==> src/rtl/rr_grant_pkg.sv <==
// Shared types and helpers for the 8-way round-robin grant controller.
// Holds the FSM state encoding and the rotating-priority search.
package rr_grant_pkg;

  localparam int N_REQ = 8;
  localparam int IDX_W = 3;
  localparam int CNT_W = 8;

  typedef enum logic {
    IDLE,
    GRANT
  } state_t;

  // First set bit of req searching ptr, ptr+1, ... modulo N_REQ.
  function automatic logic [IDX_W-1:0] next_rr(
    input logic [N_REQ-1:0] req,
    input logic [IDX_W-1:0] ptr
  );
    logic [IDX_W-1:0] idx;
    logic             hit;
    next_rr = ptr;
    hit     = 1'b0;
    for (int i = 0; i < N_REQ; i++) begin
      idx = ptr + IDX_W'(i);
      if (!hit && req[idx]) begin
        next_rr = idx;
        hit     = 1'b1;
      end
    end
  endfunction

endpackage

==> src/rtl/rr_grant_ctrl8_if.sv <==
// Request/grant bundle between requesters and the grant controller.
// master = requester side, slave = arbiter side.
interface rr_grant_ctrl8_if;
  import rr_grant_pkg::*;

  logic [N_REQ-1:0] req;
  logic             done;
  logic [N_REQ-1:0] gnt;
  logic [IDX_W-1:0] gnt_idx;
  logic             gnt_valid;
  logic             preempt;

  modport master (
    output req,
    output done,
    input  gnt,
    input  gnt_idx,
    input  gnt_valid,
    input  preempt
  );

  modport slave (
    input  req,
    input  done,
    output gnt,
    output gnt_idx,
    output gnt_valid,
    output preempt
  );

endinterface

==> src/rtl/decoder3_8.sv <==
// 3-to-8 binary to one-hot decoder.
// Pure combinational.
module decoder3_8 (
  input  logic [2:0] a,
  output logic [7:0] y
);

  assign y = 8'b1 << a;

endmodule

==> src/rtl/rr_grant_ctrl8.sv <==
// Round-robin owner sequencing for one 8-slot shared resource.
// One IDLE bubble per hand-over; hold time bounded by HOLD_MAX.
module rr_grant_ctrl8
  import rr_grant_pkg::*;
#(
  parameter int HOLD_MAX = 8
) (
  input  logic              clk,
  input  logic              rst,
  rr_grant_ctrl8_if.slave   bus
);

  localparam logic [CNT_W-1:0] HOLD_LAST = CNT_W'(HOLD_MAX - 1);

  state_t           state, state_nx;
  logic [IDX_W-1:0] ptr, ptr_nx;
  logic [IDX_W-1:0] idx, idx_nx;
  logic [CNT_W-1:0] cnt, cnt_nx;
  logic             pre, pre_nx;
  logic [N_REQ-1:0] dec_y;
  logic             rel_done;
  logic             rel_drop;
  logic             rel_to;

  always_ff @(posedge clk) begin
    if (!rst) begin
      assert (HOLD_MAX >= 1 && HOLD_MAX <= 255)
        else $error("rr_grant_ctrl8: HOLD_MAX=%0d illegal", HOLD_MAX);
    end
  end

  always_ff @(posedge clk) begin
    if (rst) begin
      state <= IDLE;
      ptr   <= '0;
      idx   <= '0;
      cnt   <= '0;
      pre   <= 1'b0;
    end else begin
      state <= state_nx;
      ptr   <= ptr_nx;
      idx   <= idx_nx;
      cnt   <= cnt_nx;
      pre   <= pre_nx;
    end
  end

  assign rel_done = bus.done;
  assign rel_drop = !bus.req[idx];
  assign rel_to   = (cnt == HOLD_LAST);

  always_comb begin
    state_nx = state;
    ptr_nx   = ptr;
    idx_nx   = idx;
    cnt_nx   = cnt;
    pre_nx   = 1'b0;
    unique case (state)
      IDLE: begin
        if (|bus.req) begin
          idx_nx   = next_rr(bus.req, ptr);
          cnt_nx   = '0;
          state_nx = GRANT;
        end
      end
      GRANT: begin
        if (rel_done || rel_drop || rel_to) begin
          state_nx = IDLE;
          ptr_nx   = idx + IDX_W'(1);
          // Timeout only counts as preemption when nothing else released.
          pre_nx   = rel_to && !rel_done && !rel_drop;
        end else begin
          cnt_nx = cnt + CNT_W'(1);
        end
      end
      default: state_nx = IDLE;
    endcase
  end

  decoder3_8 u_dec (
    .a (idx),
    .y (dec_y)
  );

  assign bus.gnt_valid = (state == GRANT);
  assign bus.gnt_idx   = idx;
  assign bus.preempt   = pre;
  assign bus.gnt       = dec_y & {N_REQ{bus.gnt_valid}};

endmodule

==> src/flat_wrapper.sv <==
// flat-port wrapper written by rule: the top's interface ports become plain ports
module rr_grant_ctrl8_flat import rr_grant_pkg::*;
#(
  parameter int HOLD_MAX = 8
)
  (clk, rst, bus_req, bus_done, bus_gnt, bus_gnt_idx, bus_gnt_valid, bus_preempt);
  rr_grant_ctrl8_if bus_i ();
  input  logic clk;
  input  logic rst;
  input wire logic [$bits(bus_i.req)-1:0] bus_req;
  input wire logic [$bits(bus_i.done)-1:0] bus_done;
  output wire logic [$bits(bus_i.gnt)-1:0] bus_gnt;
  output wire logic [$bits(bus_i.gnt_idx)-1:0] bus_gnt_idx;
  output wire logic [$bits(bus_i.gnt_valid)-1:0] bus_gnt_valid;
  output wire logic [$bits(bus_i.preempt)-1:0] bus_preempt;
  assign bus_i.req = bus_req;
  assign bus_i.done = bus_done;
  assign bus_gnt = bus_i.gnt;
  assign bus_gnt_idx = bus_i.gnt_idx;
  assign bus_gnt_valid = bus_i.gnt_valid;
  assign bus_preempt = bus_i.preempt;
  rr_grant_ctrl8 #(.HOLD_MAX(HOLD_MAX)) u_core (.clk(clk), .rst(rst), .bus(bus_i));
endmodule
==> config.mk <==
export PLATFORM = asap7
export DESIGN_NAME = rr_grant_ctrl8_flat
export DESIGN_NICKNAME = d
export VERILOG_FILES = /design/src/rtl/rr_grant_pkg.sv /design/src/rtl/rr_grant_ctrl8_if.sv /design/src/rtl/decoder3_8.sv /design/src/rtl/rr_grant_ctrl8.sv /design/src/flat_wrapper.sv
export SDC_FILE = /design/constraint.sdc
export NUM_CORES = 1
export LEC_CHECK = 0
export ABC_AREA = 1
export BUFFER_PORTS_ARGS = -buffer_cell BUFx3_ASAP7_75t_R
export CAP_MARGIN = 0
export CORE_MARGIN = 2.5
export CORE_UTILIZATION = 56
export CORNER = BC
export DETAILED_ROUTE_END_ITERATION = 12
export PLACE_DENSITY = 0.75
export SLEW_MARGIN = 15
export SYNTH_ARGS = -nofsm -noshare
export SYNTH_HDL_FRONTEND = slang
export SYNTH_SLANG_ARGS = --single-unit
export TNS_END_PERCENT = 30
==> constraint.sdc <==
# times in ps, capacitances in fF
create_clock -name clk -period 340 [get_ports clk]
set_input_delay 0 -clock clk [delete_from_list [all_inputs] [get_ports clk]]
set_output_delay 0 -clock clk [all_outputs]
set_load 0.5 [all_outputs]
==> impl_metrics.sql, run 1 <==
INSERT INTO impl_metrics (metric_group, metric, value, unit) VALUES
('outcome', 'outcome', 'finished, final reports clean', ''),
('detailed_routing', 'via_per_inst', '6.460', ''),
('floorplan', 'core', '51.93', 'um^2'),
('critical_path', 'worst-r2r-setup-slack', '62', 'ps'),
('clock_network', 'htree_num_levels', '1', ''),
('synthesis', 'synth-seq-cells', '16', ''),
('clock_network', 'ctsRootBufferMaster', 'BUFx2_ASAP7_75t_R', ''),
('final_layout', 'final_nets', '323', ''),
('clock_network', 'cts.reportedPaths.clkPinSlew', '22', 'ps'),
('synthesis', 'synth.distinct_cells', '34', ''),
('grt', 'via_count_of_the_first_global_routing_pass', '2143', ''),
('synthesis', 'synth_fa_ha_area_share', '0', '%'),
('floorplan', 'io-pin-count', '24', ''),
('clock_network', 'post-cts-setup-buffers', '0', ''),
('synthesis', 'post_synth_instance_area', '31.00', 'um^2'),
('detailed_routing', 'vias', '2345', ''),
('timing', 'hold_ws', '3.084', 'ps'),
('placement', 'place_area', '34.04', 'um^2'),
('timing', 'final_hold_viol_count', '0', ''),
('synthesis', 'synth_flop_cell', 'DFFHQNx1_ASAP7_75t_R', ''),
('timing', 'tightest_slew', '63.72', 'ps'),
('critical_path', 'reg2reg_from', 'u_core.ptr[0]$_SDFFE_PP0P_', ''),
('hold_path', 'hold-path-cell-count', '4', ''),
('clock_network', 'clock_path_buffers', '2', ''),
('critical_path', 'worst-setup-path-type', 'reg -> reg', ''),
('critical_path', 'start_kind', 'flop', ''),
('synthesis', 'netlist_top_cells_count', 'NAND2x1_ASAP7_75t_R, NOR2x1_ASAP7_75t_R, AOI21x1_ASAP7_75t_R', ''),
('timing', 'timing.max_slew.rel_slack', '80.09', '%'),
('final_layout', 'post_layout_nonfiller_instances', '363', ''),
('detailed_routing', 'avgRoutedWirePerCell', '1.782', 'um'),
('placement', 'dp_wirelength', '550', 'um'),
('grt', 'globalRouteOverflowTotal', '0', ''),
('synthesis', 'netlist_top_cells_area', 'DFFHQNx1_ASAP7_75t_R, NAND2x1_ASAP7_75t_R, AOI21x1_ASAP7_75t_R, NOR2x1_ASAP7_75t_R, OAI21x1_ASAP7_75t_R', ''),
('hold_path', 'worstHoldStart', 'rst', ''),
('synthesis', 'asyncSetResetFlopFracSynth', '0', '%'),
('grt', 'grt_pass1_wl', '1.056', 'mm'),
('detailed_routing', 'drtPass1Iterations', '2', ''),
('timing', 'period_share', '81.76', '%'),
('critical_path', 'cell_depth_of_the_worst_flop_to_flop_path', '13', ''),
('synthesis', 'yosys.area_share.simple', '44.73', '%'),
('final_layout', 'postLayoutCellArea', '34.60', 'um^2'),
('final_layout', 'utilization', '66.62', '%'),
('synthesis', 'synth_top_area_share', '15.05', '%'),
('synthesis', 'dominant_combinational_cell_family_by_area_after_synthesis', 'simple AND/OR/NAND/NOR gates', ''),
('floorplan', 'die_h', '12.44', 'um'),
('critical_path', 'required', '366', 'ps'),
('flow_run', 'max-cap-violations', '0', ''),
('synthesis', 'synthesized_area_fraction_occupied_by_xor_and_xnor_cells', '5.268', '%'),
('detailed_routing', 'route.antenna.remaining_nets', '0', ''),
('synthesis', 'synthesis_warnings', '1', ''),
('timing', 'skew', '1.958', 'ps'),
('critical_path', 'cp_data_arrival_time', '304', 'ps'),
('timing', 'final.setup.worst_slack', '62.03', 'ps'),
('synthesis', 'netlist_instances', '286', ''),
('critical_path', 'critPathMaxFanout', '14', ''),
('clock_network', 'cts_buffers', '3', ''),
('final_layout', 'antennaDiodeCount', '0', ''),
('power_and_ir_drop', 'report.power.total', '0.7182', 'mW'),
('power_and_ir_drop', 'worst_ir_drop_vdd', '4.656', 'mV'),
('hold_path', 'hp-class', 'in -> reg', ''),
('synthesis', 'synth_compound_area_share', '26.86', '%'),
('power_and_ir_drop', 'leakagePower', '22.29', 'nW'),
('placement', 'place.port_buffers', '23', ''),
('detailed_routing', 'drt_iter0_markers', '66', ''),
('synthesis', 'share_of_the_yosys_chip_area_belonging_to_registers', '15.05', '%'),
('placement', 'place_ws', '62.02', 'ps'),
('floorplan', 'design.die.area', '154.7', 'um^2'),
('placement', 'gp_routability_congestion', '0.5715', ''),
('clock_network', 'post_cts_resized', '0', ''),
('clock_network', 'clk-insertion-delay-late', '33', 'ps'),
('floorplan', 'initial_utilization', '59.69', '%');
[layout by cell type, fill, tap and decap left out, drive strengths merged, types with 2 or more instances in the layout]
| master | synthesis | layout |
|---|---|---|
| AND2 | 16 | 16 |
| XNOR2 | 2 | 2 |
| AO21 | 9 | 9 |
| OR4 | 4 | 4 |
| OA21 | 8 | 8 |
| AOI21 | 31 | 31 |
| XOR2 | 8 | 8 |
| AND4 | 2 | 2 |
| NOR3 | 4 | 4 |
| NAND3 | 4 | 4 |
| OAI21 | 23 | 23 |
| AND5 | 3 | 3 |
| BUF | 8 | 33 |
| NOR2 | 41 | 41 |
| DFFHQN | 16 | 16 |
| NAND2 | 57 | 57 |
| AO22 | 2 | 2 |
| AND3 | 7 | 7 |
| OR2 | 2 | 2 |
| INV | 37 | 37 |
[flip-flops by register name, summed over array words and instances (netlist names)]
name	flops
u_core.bus.gnt_valid	1
u_core.cnt	8
u_core.bus.preempt	1
u_core.ptr	3
u_core.bus.gnt_idx	3
[critical path, stage by stage (launching register included)]
cell	delay, ps
DFFHQNx1_ASAP7_75t_R	56
INVx2_ASAP7_75t_R	38
NOR2x1_ASAP7_75t_R	26
NOR2x1_ASAP7_75t_R	12
NAND2x1_ASAP7_75t_R	11
AOI21x1_ASAP7_75t_R	16
NOR2x2_ASAP7_75t_R	17
NAND3x2_ASAP7_75t_R	14
NOR2x2_ASAP7_75t_R	18
NAND2x1_ASAP7_75t_R	12
NOR2x1_ASAP7_75t_R	13
AOI21x1_ASAP7_75t_R	13
AOI21x1_ASAP7_75t_R	10
OAI21x1_ASAP7_75t_R	9
[worst max-delay path by stage]
stage,startpoint,endpoint,slack (ps),cells after the start
after floorplan,u_core.ptr[0]$_SDFFE_PP0P_,u_core.bus.gnt_idx[1]$_SDFFE_PP0P_,90,12
after CTS,u_core.ptr[0]$_SDFFE_PP0P_,u_core.bus.gnt_idx[1]$_SDFFE_PP0P_,64,13
after global placement,u_core.ptr[0]$_SDFFE_PP0P_,u_core.bus.gnt_idx[0]$_SDFFE_PP0P_,66,11
after detailed placement,u_core.ptr[0]$_SDFFE_PP0P_,u_core.bus.gnt_idx[1]$_SDFFE_PP0P_,62,13
after global routing,u_core.ptr[0]$_SDFFE_PP0P_,u_core.bus.gnt_idx[0]$_SDFFE_PP0P_,54,12
final,u_core.ptr[0]$_SDFFE_PP0P_,u_core.bus.gnt_idx[1]$_SDFFE_PP0P_,62,13
[where the power goes]
| part | internal (mW) | total, mW | switching, mW |
|---|---|---|---|
| Combinational | 0.207 | 0.560 | 0.353 |
| Clock | 0.0190 | 0.0430 | 0.0240 |
| Sequential | 0.0920 | 0.115 | 0.0231 |
| Total | 0.318 | 0.718 | 0.400 |
[logic make-up after synthesis]
group | count (synthesis)
simple gates | 141
compound gates | 74
buf+inv | 45
flops | 16
xor+xnor | 10
[layout make-up]
type	count	area, um^2
multi-input cells	225	23.82
clock buffers	4	0.3353
flip-flops and latches	16	4.666
inverters	37	1.764
fillers	322	17.34
well taps	52	1.516
repair buffers	29	2.493
[layer usage]
layer,vias up,GRT usage [%],wire (um),part of all wire (%)
M7,-,0,0,0
M6,0,0,0,0
M5,0,0.8824,18,2.8
M4,11,2.279,79,12
M3,118,8.889,279,43
M2,1242,13.24,270,42
M1,974,-,-,-
Power figures use the tool's default switching activity.
==> run 2: changes to the inputs <==
- clock period: 340 -> 260 ps (I/O delays scaled with it)
==> run 2 against run 1 <==
Net effect: the run now ends with setup timing unresolved; total power rose by 40%; clock skew up 0.82 ps; clock power increased by 6.0%; sequential cell count stayed put; core utilization is 3.2 points higher; largest cell class unchanged; largest power group unchanged; highest routed layer unchanged.
==> impl_metrics.sql, run 2 (synthesis gave the netlist of run 1 again) <==
INSERT INTO impl_metrics (metric_group, metric, value, unit) VALUES
('final_layout', 'regMostFlops', 'u_core.cnt', ''),
('grt', 'globalRoutem4Util', '2.462', '%'),
('timing', 'tightest_slew', '50.12', 'ps'),
('timing', 'timing.setup.tns', '-1.089', 'ps'),
('hold_path', 'hold-path-cell-count', '4', ''),
('floorplan', 'rows', '26', ''),
('hold_path', 'hp-class', 'in -> reg', ''),
('timing', 'final.setup.worst_slack', '-1.089', 'ps'),
('detailed_routing', 'drtPass1Iterations', '2', ''),
('floorplan', 'die_h', '12.44', 'um'),
('critical_path', 'crit_start', 'u_core.ptr[0]$_SDFFE_PP0P_', ''),
('detailed_routing', 'detail_route.drc_violations', '0', ''),
('grt', 'grt_pass1_wl', '1.085', 'mm'),
('grt', 'gr-usage-all-layers', '5.384', '%'),
('detailed_routing', 'drt_iter0_markers', '29', ''),
('floorplan', 'io-pin-count', '24', ''),
('outcome', 'violations', 'setup timing', ''),
('floorplan', 'core', '51.93', 'um^2'),
('grt', 'grt_max_degree', '15', ''),
('critical_path', 'critical_path.reg2reg.endpoint', 'u_core.bus.gnt_idx[1]$_SDFFE_PP0P_', ''),
('placement', 'place_ws', '0.4330', 'ps'),
('placement', 'gp_routability_congestion', '0.5633', ''),
('power_and_ir_drop', 'worst_ir_drop_vdd', '5.176', 'mV'),
('final_layout', 'largest_register_ffs', '8', ''),
('outcome', 'outcome', 'finished, violations left', ''),
('detailed_routing', 'vias', '2429', ''),
('grt', 'layer_with_the_highest_usage', 'M2', ''),
('timing', 'final_max_slew_viol_count', '0', ''),
('final_layout', 'final_nets', '342', ''),
('floorplan', 'horizontal_die_dimension', '12.44', 'um'),
('timing', 'clock_period_minus_worst_slack', '261.1', 'ps'),
('detailed_routing', 'via_per_inst', '6.375', ''),
('timing', 'grt_setup_unrepaired', 'true', ''),
('critical_path', 'required', '285', 'ps'),
('grt', 'global_route.usage.m2', '12.89', '%'),
('timing', 'hold_ws', '2.628', 'ps'),
('placement', 'place_area', '35.33', 'um^2'),
('critical_path', 'cp_data_arrival_time', '286', 'ps'),
('critical_path', 'critical_path.cell_chain', 'BUFx6f -> NOR2x1 -> NOR2x1 -> NAND2x1 -> AOI21x1 -> NOR2x2 -> NAND3x2 -> NOR2x2 -> NAND2x1 -> NOR2x1 -> AOI21x1 -> AOI21x1 -> OAI21x1', ''),
('final_layout', 'post_route_cells_drive_above_1_share', '32.83', '%'),
('critical_path', 'cpMaxStageDelayCell', 'DFFHQNx1_ASAP7_75t_R', ''),
('critical_path', 'end_kind', 'flop', ''),
('final_layout', 'postLayoutCellArea', '36.26', 'um^2'),
('timing', 'timing.max_slew.rel_slack', '84.34', '%'),
('critical_path', 'start_kind', 'flop', ''),
('floorplan', 'initial_utilization', '59.69', '%'),
('timing', 'timing.fmax', '3.830', 'GHz'),
('hold_path', 'worstHoldStart', 'rst', ''),
('clock_network', 'clk-insertion-delay-late', '33', 'ps'),
('final_layout', 'most-common-layout-cells', 'NAND2x1_ASAP7_75t_R, BUFx3_ASAP7_75t_R, NOR2x1_ASAP7_75t_R', ''),
('placement', 'placed_cells', '370', ''),
('final_layout', 'filler_cell_count', '324', ''),
('grt', 'groute.layer.m3.usage', '10.06', '%'),
('clock_network', 'ctsRootBufferMaster', 'BUFx2_ASAP7_75t_R', ''),
('final_layout', 'post_layout_nonfiller_instances', '381', ''),
('timing', 'setup_viol_count_final', '1', ''),
('clock_network', 'cts_tree', 'done', ''),
('detailed_routing', 'wirelength', '672', 'um'),
('critical_path', 'reg2reg_from', 'u_core.ptr[0]$_SDFFE_PP0P_', ''),
('critical_path', 'critPathMaxFanout', '14', ''),
('floorplan', 'design.die.area', '154.7', 'um^2'),
('timing', 'final_hold_viol_count', '0', ''),
('critical_path', 'critPathBufInv', '1', ''),
('final_layout', 'syn2layout_area_growth', '16.98', '%'),
('grt', 'globalRouteOverflowTotal', '0', ''),
('power_and_ir_drop', 'power.density_cell_area', '27720', 'nW/um^2'),
('timing', 'skew', '2.777', 'ps'),
('critical_path', 'worst-r2r-setup-slack', '-1', 'ps'),
('clock_network', 'cts.reportedPaths.clkPinSlew', '22', 'ps'),
('final_layout', 'antennaDiodeCount', '0', ''),
('power_and_ir_drop', 'leakagePower', '24.10', 'nW'),
('grt', 'via_count_of_the_first_global_routing_pass', '2281', ''),
('flow_run', 'max-cap-violations', '0', ''),
('critical_path', 'worst-setup-path-type', 'reg -> reg', ''),
('clock_network', 'htree_num_levels', '1', ''),
('power_and_ir_drop', 'report.power.total', '1.005', 'mW'),
('detailed_routing', 'route.antenna.remaining_nets', '0', ''),
('final_layout', 'final_common_cell', 'NAND2x1_ASAP7_75t_R', ''),
('timing', 'period_share', '100.4', '%'),
('placement', 'dp_wirelength', '583.4', 'um'),
('hold_path', 'hold_end', 'u_core.cnt[7]$_SDFFE_PP0P_', ''),
('clock_network', 'number_of_sinks_driven_by_the_clock_tree', '16', ''),
('critical_path', 'slowest_delay', '51', 'ps'),
('detailed_routing', 'avgRoutedWirePerCell', '1.764', 'um'),
('clock_network', 'cts_buffers', '3', ''),
('placement', 'place.port_buffers', '23', ''),
('clock_network', 'clock_path_buffers', '2', ''),
('final_layout', 'utilization', '69.82', '%'),
('critical_path', 'cell_depth_of_the_worst_flop_to_flop_path', '13', ''),
('critical_path', 'crit_family', 'simple AND/OR/NAND/NOR gates', '');
## run 2: cell types whose count changed in the layout (fill, tap and decap cells not counted)
cell,before,now
INVx2_ASAP7_75t_R,6,5
BUFx3_ASAP7_75t_R,26,44
INVx3_ASAP7_75t_R,2,3
DFFHQNx2_ASAP7_75t_R,0,3
BUFx6f_ASAP7_75t_R,0,1
DFFHQNx1_ASAP7_75t_R,16,13
BUFx4f_ASAP7_75t_R,1,0
## run 2: worst reg2reg max path: stages (launching register included)
cell                  delay, ps
DFFHQNx1_ASAP7_75t_R         51
BUFx6f_ASAP7_75t_R           23
NOR2x1_ASAP7_75t_R           26
NOR2x1_ASAP7_75t_R           15
NAND2x1_ASAP7_75t_R          12
AOI21x1_ASAP7_75t_R          17
NOR2x2_ASAP7_75t_R           16
NAND3x2_ASAP7_75t_R          15
NOR2x2_ASAP7_75t_R           19
NAND2x1_ASAP7_75t_R          13
NOR2x1_ASAP7_75t_R           13
AOI21x1_ASAP7_75t_R          14
AOI21x1_ASAP7_75t_R          11
OAI21x1_ASAP7_75t_R          10
## run 2: worst max-delay path by stage
stage	endpoint	slack, ps	depth (start not counted)
2_1_floorplan	u_core.bus.gnt_idx[1]$_SDFFE_PP0P_	10	12
3_3_place_gp	u_core.bus.gnt_idx[1]$_SDFFE_PP0P_	4	12
3_5_place_dp	u_core.bus.gnt_idx[1]$_SDFFE_PP0P_	0.4	12
4_1_cts	u_core.bus.gnt_idx[1]$_SDFFE_PP0P_	1	12
5_1_grt	u_core.bus.gnt_idx[1]$_SDFFE_PP0P_	-8	13
6_report	u_core.bus.gnt_idx[1]$_SDFFE_PP0P_	-1	13
## run 2: area by class of cell
type                            count  area [um^2]  area share (%)
Tap cell                           52        1.516           4.182
Multi-Input combinational cell    225        23.82           65.70
Clock buffer                        3       0.2187          0.6031
Sequential cell                    16        4.709           12.99
Timing Repair Buffer               48        4.214           11.62
Inverter                           37        1.779           4.906
## run 2: what timing repair did
item                                    4_1_cts  5_1_grt
setup buffers                                 0        5
hold buffers                                  3        0
endpoints found under the hold margin         7        0
endpoints found under the setup margin        0        5
gates resized for setup                       0        4
## run 2: power breakdown
part / internal (mW) / total (mW) / switching, mW / leakage, nW
clock: 0.0158 / 0.0456 / 0.0299 / 0.130
combinational: 0.327 / 0.806 / 0.479 / 21.2
sequential: 0.123 / 0.153 / 0.0304 / 2.74
total: 0.466 / 1.01 / 0.539 / 24.1
## run 2: layer usage
metal | up-vias | part of all wire [%] | routed length [um]
M3 | 125 | 45 | 304
M1 | 1010 | - | -
M2 | 1283 | 41 | 277
M7 | - | 0 | 0
M6 | 0 | 0 | 0
M4 | 11 | 12 | 78
M5 | 0 | 1.6 | 11
==> run 3: changes to the inputs <==
- CORE_UTILIZATION: 56 -> 54
- SLEW_MARGIN: 15 -> default
- clock period: 260 -> 220 ps (I/O delays scaled with it)
==> run 3 against run 2 <==
Net effect: clock skew up 1.3 ps; register-to-register slack worse by 33 ps; cell count increased by 14%; sequential power increased by 16%; clock power increased by 23%; the flow still finishes with violations (setup timing); cell area increased by 15%.
==> impl_metrics.sql, run 3 (synthesis gave the netlist of run 1 again) <==
INSERT INTO impl_metrics (metric_group, metric, value, unit) VALUES
('timing', 'setup_viol_count_final', '14', ''),
('power_and_ir_drop', 'power_frac_clock', '3.9', '%'),
('final_layout', 'utilization', '76.05', '%'),
('placement', 'placed_cells', '418', ''),
('floorplan', 'design.die.area', '158.2', 'um^2'),
('floorplan', 'horizontal_die_dimension', '12.58', 'um'),
('timing', 'timing.fmax', '3.943', 'GHz'),
('floorplan', 'die_h', '12.58', 'um'),
('final_layout', 'post_layout_nonfiller_instances', '433', ''),
('timing', 'grt_setup_unrepaired', 'true', ''),
('grt', 'grt_pass1_wl', '1.179', 'mm'),
('grt', 'grt_max_degree', '12', ''),
('timing', 'timing.max_slew.rel_slack', '84.98', '%'),
('critical_path', 'start_kind', 'flop', ''),
('final_layout', 'final_nets', '392', ''),
('clock_network', 'number_of_sinks_driven_by_the_clock_tree', '16', ''),
('placement', 'gp_routability_congestion', '0.5441', ''),
('clock_network', 'htree_num_levels', '1', ''),
('detailed_routing', 'via_per_inst', '6.346', ''),
('power_and_ir_drop', 'leakagePower', '29.51', 'nW'),
('power_and_ir_drop', 'combPwrFrac', '83.6', '%'),
('power_and_ir_drop', 'p_sw_share', '48.94', '%'),
('hold_path', 'hp-class', 'in -> reg', ''),
('floorplan', 'core', '54.72', 'um^2'),
('final_layout', 'syn2layout_area_growth', '34.24', '%'),
('power_and_ir_drop', 'report.power.total', '1.423', 'mW'),
('timing', 'period_share', '115.3', '%'),
('detailed_routing', 'detail_route.drc_violations', '0', ''),
('detailed_routing', 'detail_route.wirelength.m2', '271', 'um'),
('detailed_routing', 'drt_iter0_markers', '55', ''),
('grt', 'globalRouteOverflowTotal', '0', ''),
('detailed_routing', 'vias', '2748', ''),
('clock_network', 'ctsRootBufferMaster', 'BUFx2_ASAP7_75t_R', ''),
('outcome', 'violations', 'setup timing', ''),
('clock_network', 'clock_path_buffers', '2', ''),
('critical_path', 'end_kind', 'flop', ''),
('power_and_ir_drop', 'worst_ir_drop_vdd', '7.728', 'mV'),
('critical_path', 'worst_path_most_repeated_cell', 'NAND2x2_ASAP7_75t_R', ''),
('power_and_ir_drop', 'power_switching', '0.6964', 'mW'),
('final_layout', 'largest_register_ffs', '8', ''),
('final_layout', 'regMostFlops', 'u_core.cnt', ''),
('grt', 'via_count_of_the_first_global_routing_pass', '2503', ''),
('timing', 'final.setup.worst_slack', '-33.59', 'ps'),
('clock_network', 'cts_tree', 'done', ''),
('outcome', 'outcome', 'finished, violations left', ''),
('flow_run', 'max-cap-violations', '0', ''),
('critical_path', 'critPathMaxFanout', '5', ''),
('critical_path', 'cpMaxStageDelayCell', 'DFFHQNx2_ASAP7_75t_R', ''),
('clock_network', 'cts.reportedPaths.clkPinSlew', '24', 'ps'),
('detailed_routing', 'wirelength', '735', 'um'),
('critical_path', 'worst-r2r-setup-slack', '-34', 'ps'),
('critical_path', 'cp_data_arrival_time', '277', 'ps'),
('floorplan', 'initial_utilization', '56.65', '%'),
('floorplan', 'rows', '27', ''),
('grt', 'gr-usage-all-layers', '5.507', '%'),
('clock_network', 'clk-insertion-delay-late', '34', 'ps'),
('timing', 'final_hold_viol_count', '0', ''),
('detailed_routing', 'route.antenna.remaining_nets', '0', ''),
('detailed_routing', 'routed-wl-m3', '350', 'um'),
('floorplan', 'io-pin-count', '24', ''),
('placement', 'dp_wirelength', '619.8', 'um'),
('final_layout', 'antennaDiodeCount', '0', ''),
('timing', 'skew', '4.083', 'ps'),
('critical_path', 'critical_path.cell_chain', 'INVx2 -> BUFx3 -> NAND2x1 -> AOI21x1 -> NOR2x1 -> NAND2x1 -> AND2x2 -> NAND2x2 -> NOR2x2 -> NAND2x2 -> NAND2x2 -> NOR2x2 -> XOR2x1 -> AOI21x1', ''),
('placement', 'place.port_buffers', '23', ''),
('final_layout', 'final_common_cell', 'BUFx3_ASAP7_75t_R', ''),
('power_and_ir_drop', 'power_frac_seq', '12.5', '%'),
('critical_path', 'required', '244', 'ps'),
('critical_path', 'slowest_delay', '54', 'ps'),
('clock_network', 'cts_buffers', '3', ''),
('final_layout', 'most-common-layout-cells', 'BUFx3_ASAP7_75t_R, NAND2x1_ASAP7_75t_R, AOI21x1_ASAP7_75t_R', ''),
('timing', 'tightest_slew', '48.05', 'ps'),
('critical_path', 'worst-setup-path-type', 'reg -> reg', ''),
('detailed_routing', 'avgRoutedWirePerCell', '1.697', 'um'),
('power_and_ir_drop', 'power.density_cell_area', '34200', 'nW/um^2'),
('detailed_routing', 'detailroute.wirelength.m4', '95', 'um'),
('power_and_ir_drop', 'cellInternalPower', '0.7266', 'mW'),
('timing', 'final_max_slew_viol_count', '0', ''),
('timing', 'clock_period_minus_worst_slack', '253.6', 'ps'),
('timing', 'hold_ws', '11.05', 'ps'),
('detailed_routing', 'drtPass1Iterations', '4', ''),
('final_layout', 'post_route_cells_drive_above_1_share', '45.12', '%');
[run 3: cell count changes in the layout (fill, tap and decap cells not counted), moves of 2 or more]
cell                before  now
AO22x1_ASAP7_75t_R       2    0
AO22x2_ASAP7_75t_R       0    2
NOR2x2_ASAP7_75t_R       4   13
BUFx6f_ASAP7_75t_R       1    6
INVx3_ASAP7_75t_R        3    1
INVx2_ASAP7_75t_R        5    7
NOR2x1_ASAP7_75t_R      37   28
BUFx3_ASAP7_75t_R       44   89
[run 3: area by class of cell]
cell class,count,area [um^2]
Tap cell,54,1.575
Clock buffer,3,0.2187
Timing Repair Buffer,98,8.879
Sequential cell,16,4.709
Fill cell,280,13.11
Inverter,37,1.793
Multi-Input combinational cell,225,24.44
[run 3: layer usage]
metal,vias to the layer above,GRT usage [%],part of all wire [%]
M3,180,10.64,48
M5,0,1.252,2.2
M7,-,0,0
M1,1110,-,-
M4,14,2.013,13
M6,0,0,0
M2,1444,12.66,37
[run 3: worst max-delay path: cells and delay by family, from the launching register on]
| family | cells | cell delay, ps |
|---|---|---|
| and+or+nand+nor | 9 | 110 |
| DFF | 1 | 54 |
| AOI/OAI and AO/OA | 2 | 24 |
| xor gates and xnor gates | 1 | 18 |
| buffers and inverters | 2 | 34 |
[run 3: metrics by stage]
| stage | TNS, ps | setup slack (ps) | area, um^2 |
|---|---|---|---|
| floorplan | -238.6 | -29.94 | 31.00 |
| finish | -214.7 | -33.59 | 41.61 |
| CTS | -180.6 | -30.23 | 40.10 |
| detailed placement | -259.4 | -31.92 | 39.47 |
| global placement | -243.9 | -29.15 | 39.47 |
| global route | -337.8 | -42.61 | 41.61 |
[run 3: worst paths after layout]
| kind | startpoint | cells after the start | endpoint |
|---|---|---|---|
| setup / recovery | u_core.ptr[0]$_SDFFE_PP0P_ | 14 | u_core.bus.gnt_idx[0]$_SDFFE_PP0P_ |
| hold / removal | rst | 5 | u_core.bus.gnt_idx[0]$_SDFFE_PP0P_ |
| setup reg to reg | u_core.ptr[0]$_SDFFE_PP0P_ | 14 | u_core.bus.gnt_idx[0]$_SDFFE_PP0P_ |
| hold reg to reg | u_core.cnt[1]$_SDFFE_PP0P_ | 2 | u_core.cnt[1]$_SDFFE_PP0P_ |
[run 3: repair_timing]
action	4_1_cts	5_1_grt
endpoints found under the setup margin	14	15
endpoints found under the hold margin	6	0
setup buffers	1	8
hold buffers	3	0
resized for setup	3	19
pin swaps	1	26
[run 3: power groups by stage]
stage	clock [mW]	sequential (mW)	combinational, mW
after floorplan	0	0.166	0.783
after global placement	0	0.175	1.10
after detailed placement	0	0.175	1.11
after CTS	0.0551	0.172	1.12
after global routing	0.0588	0.179	1.24
final	0.0559	0.177	1.19
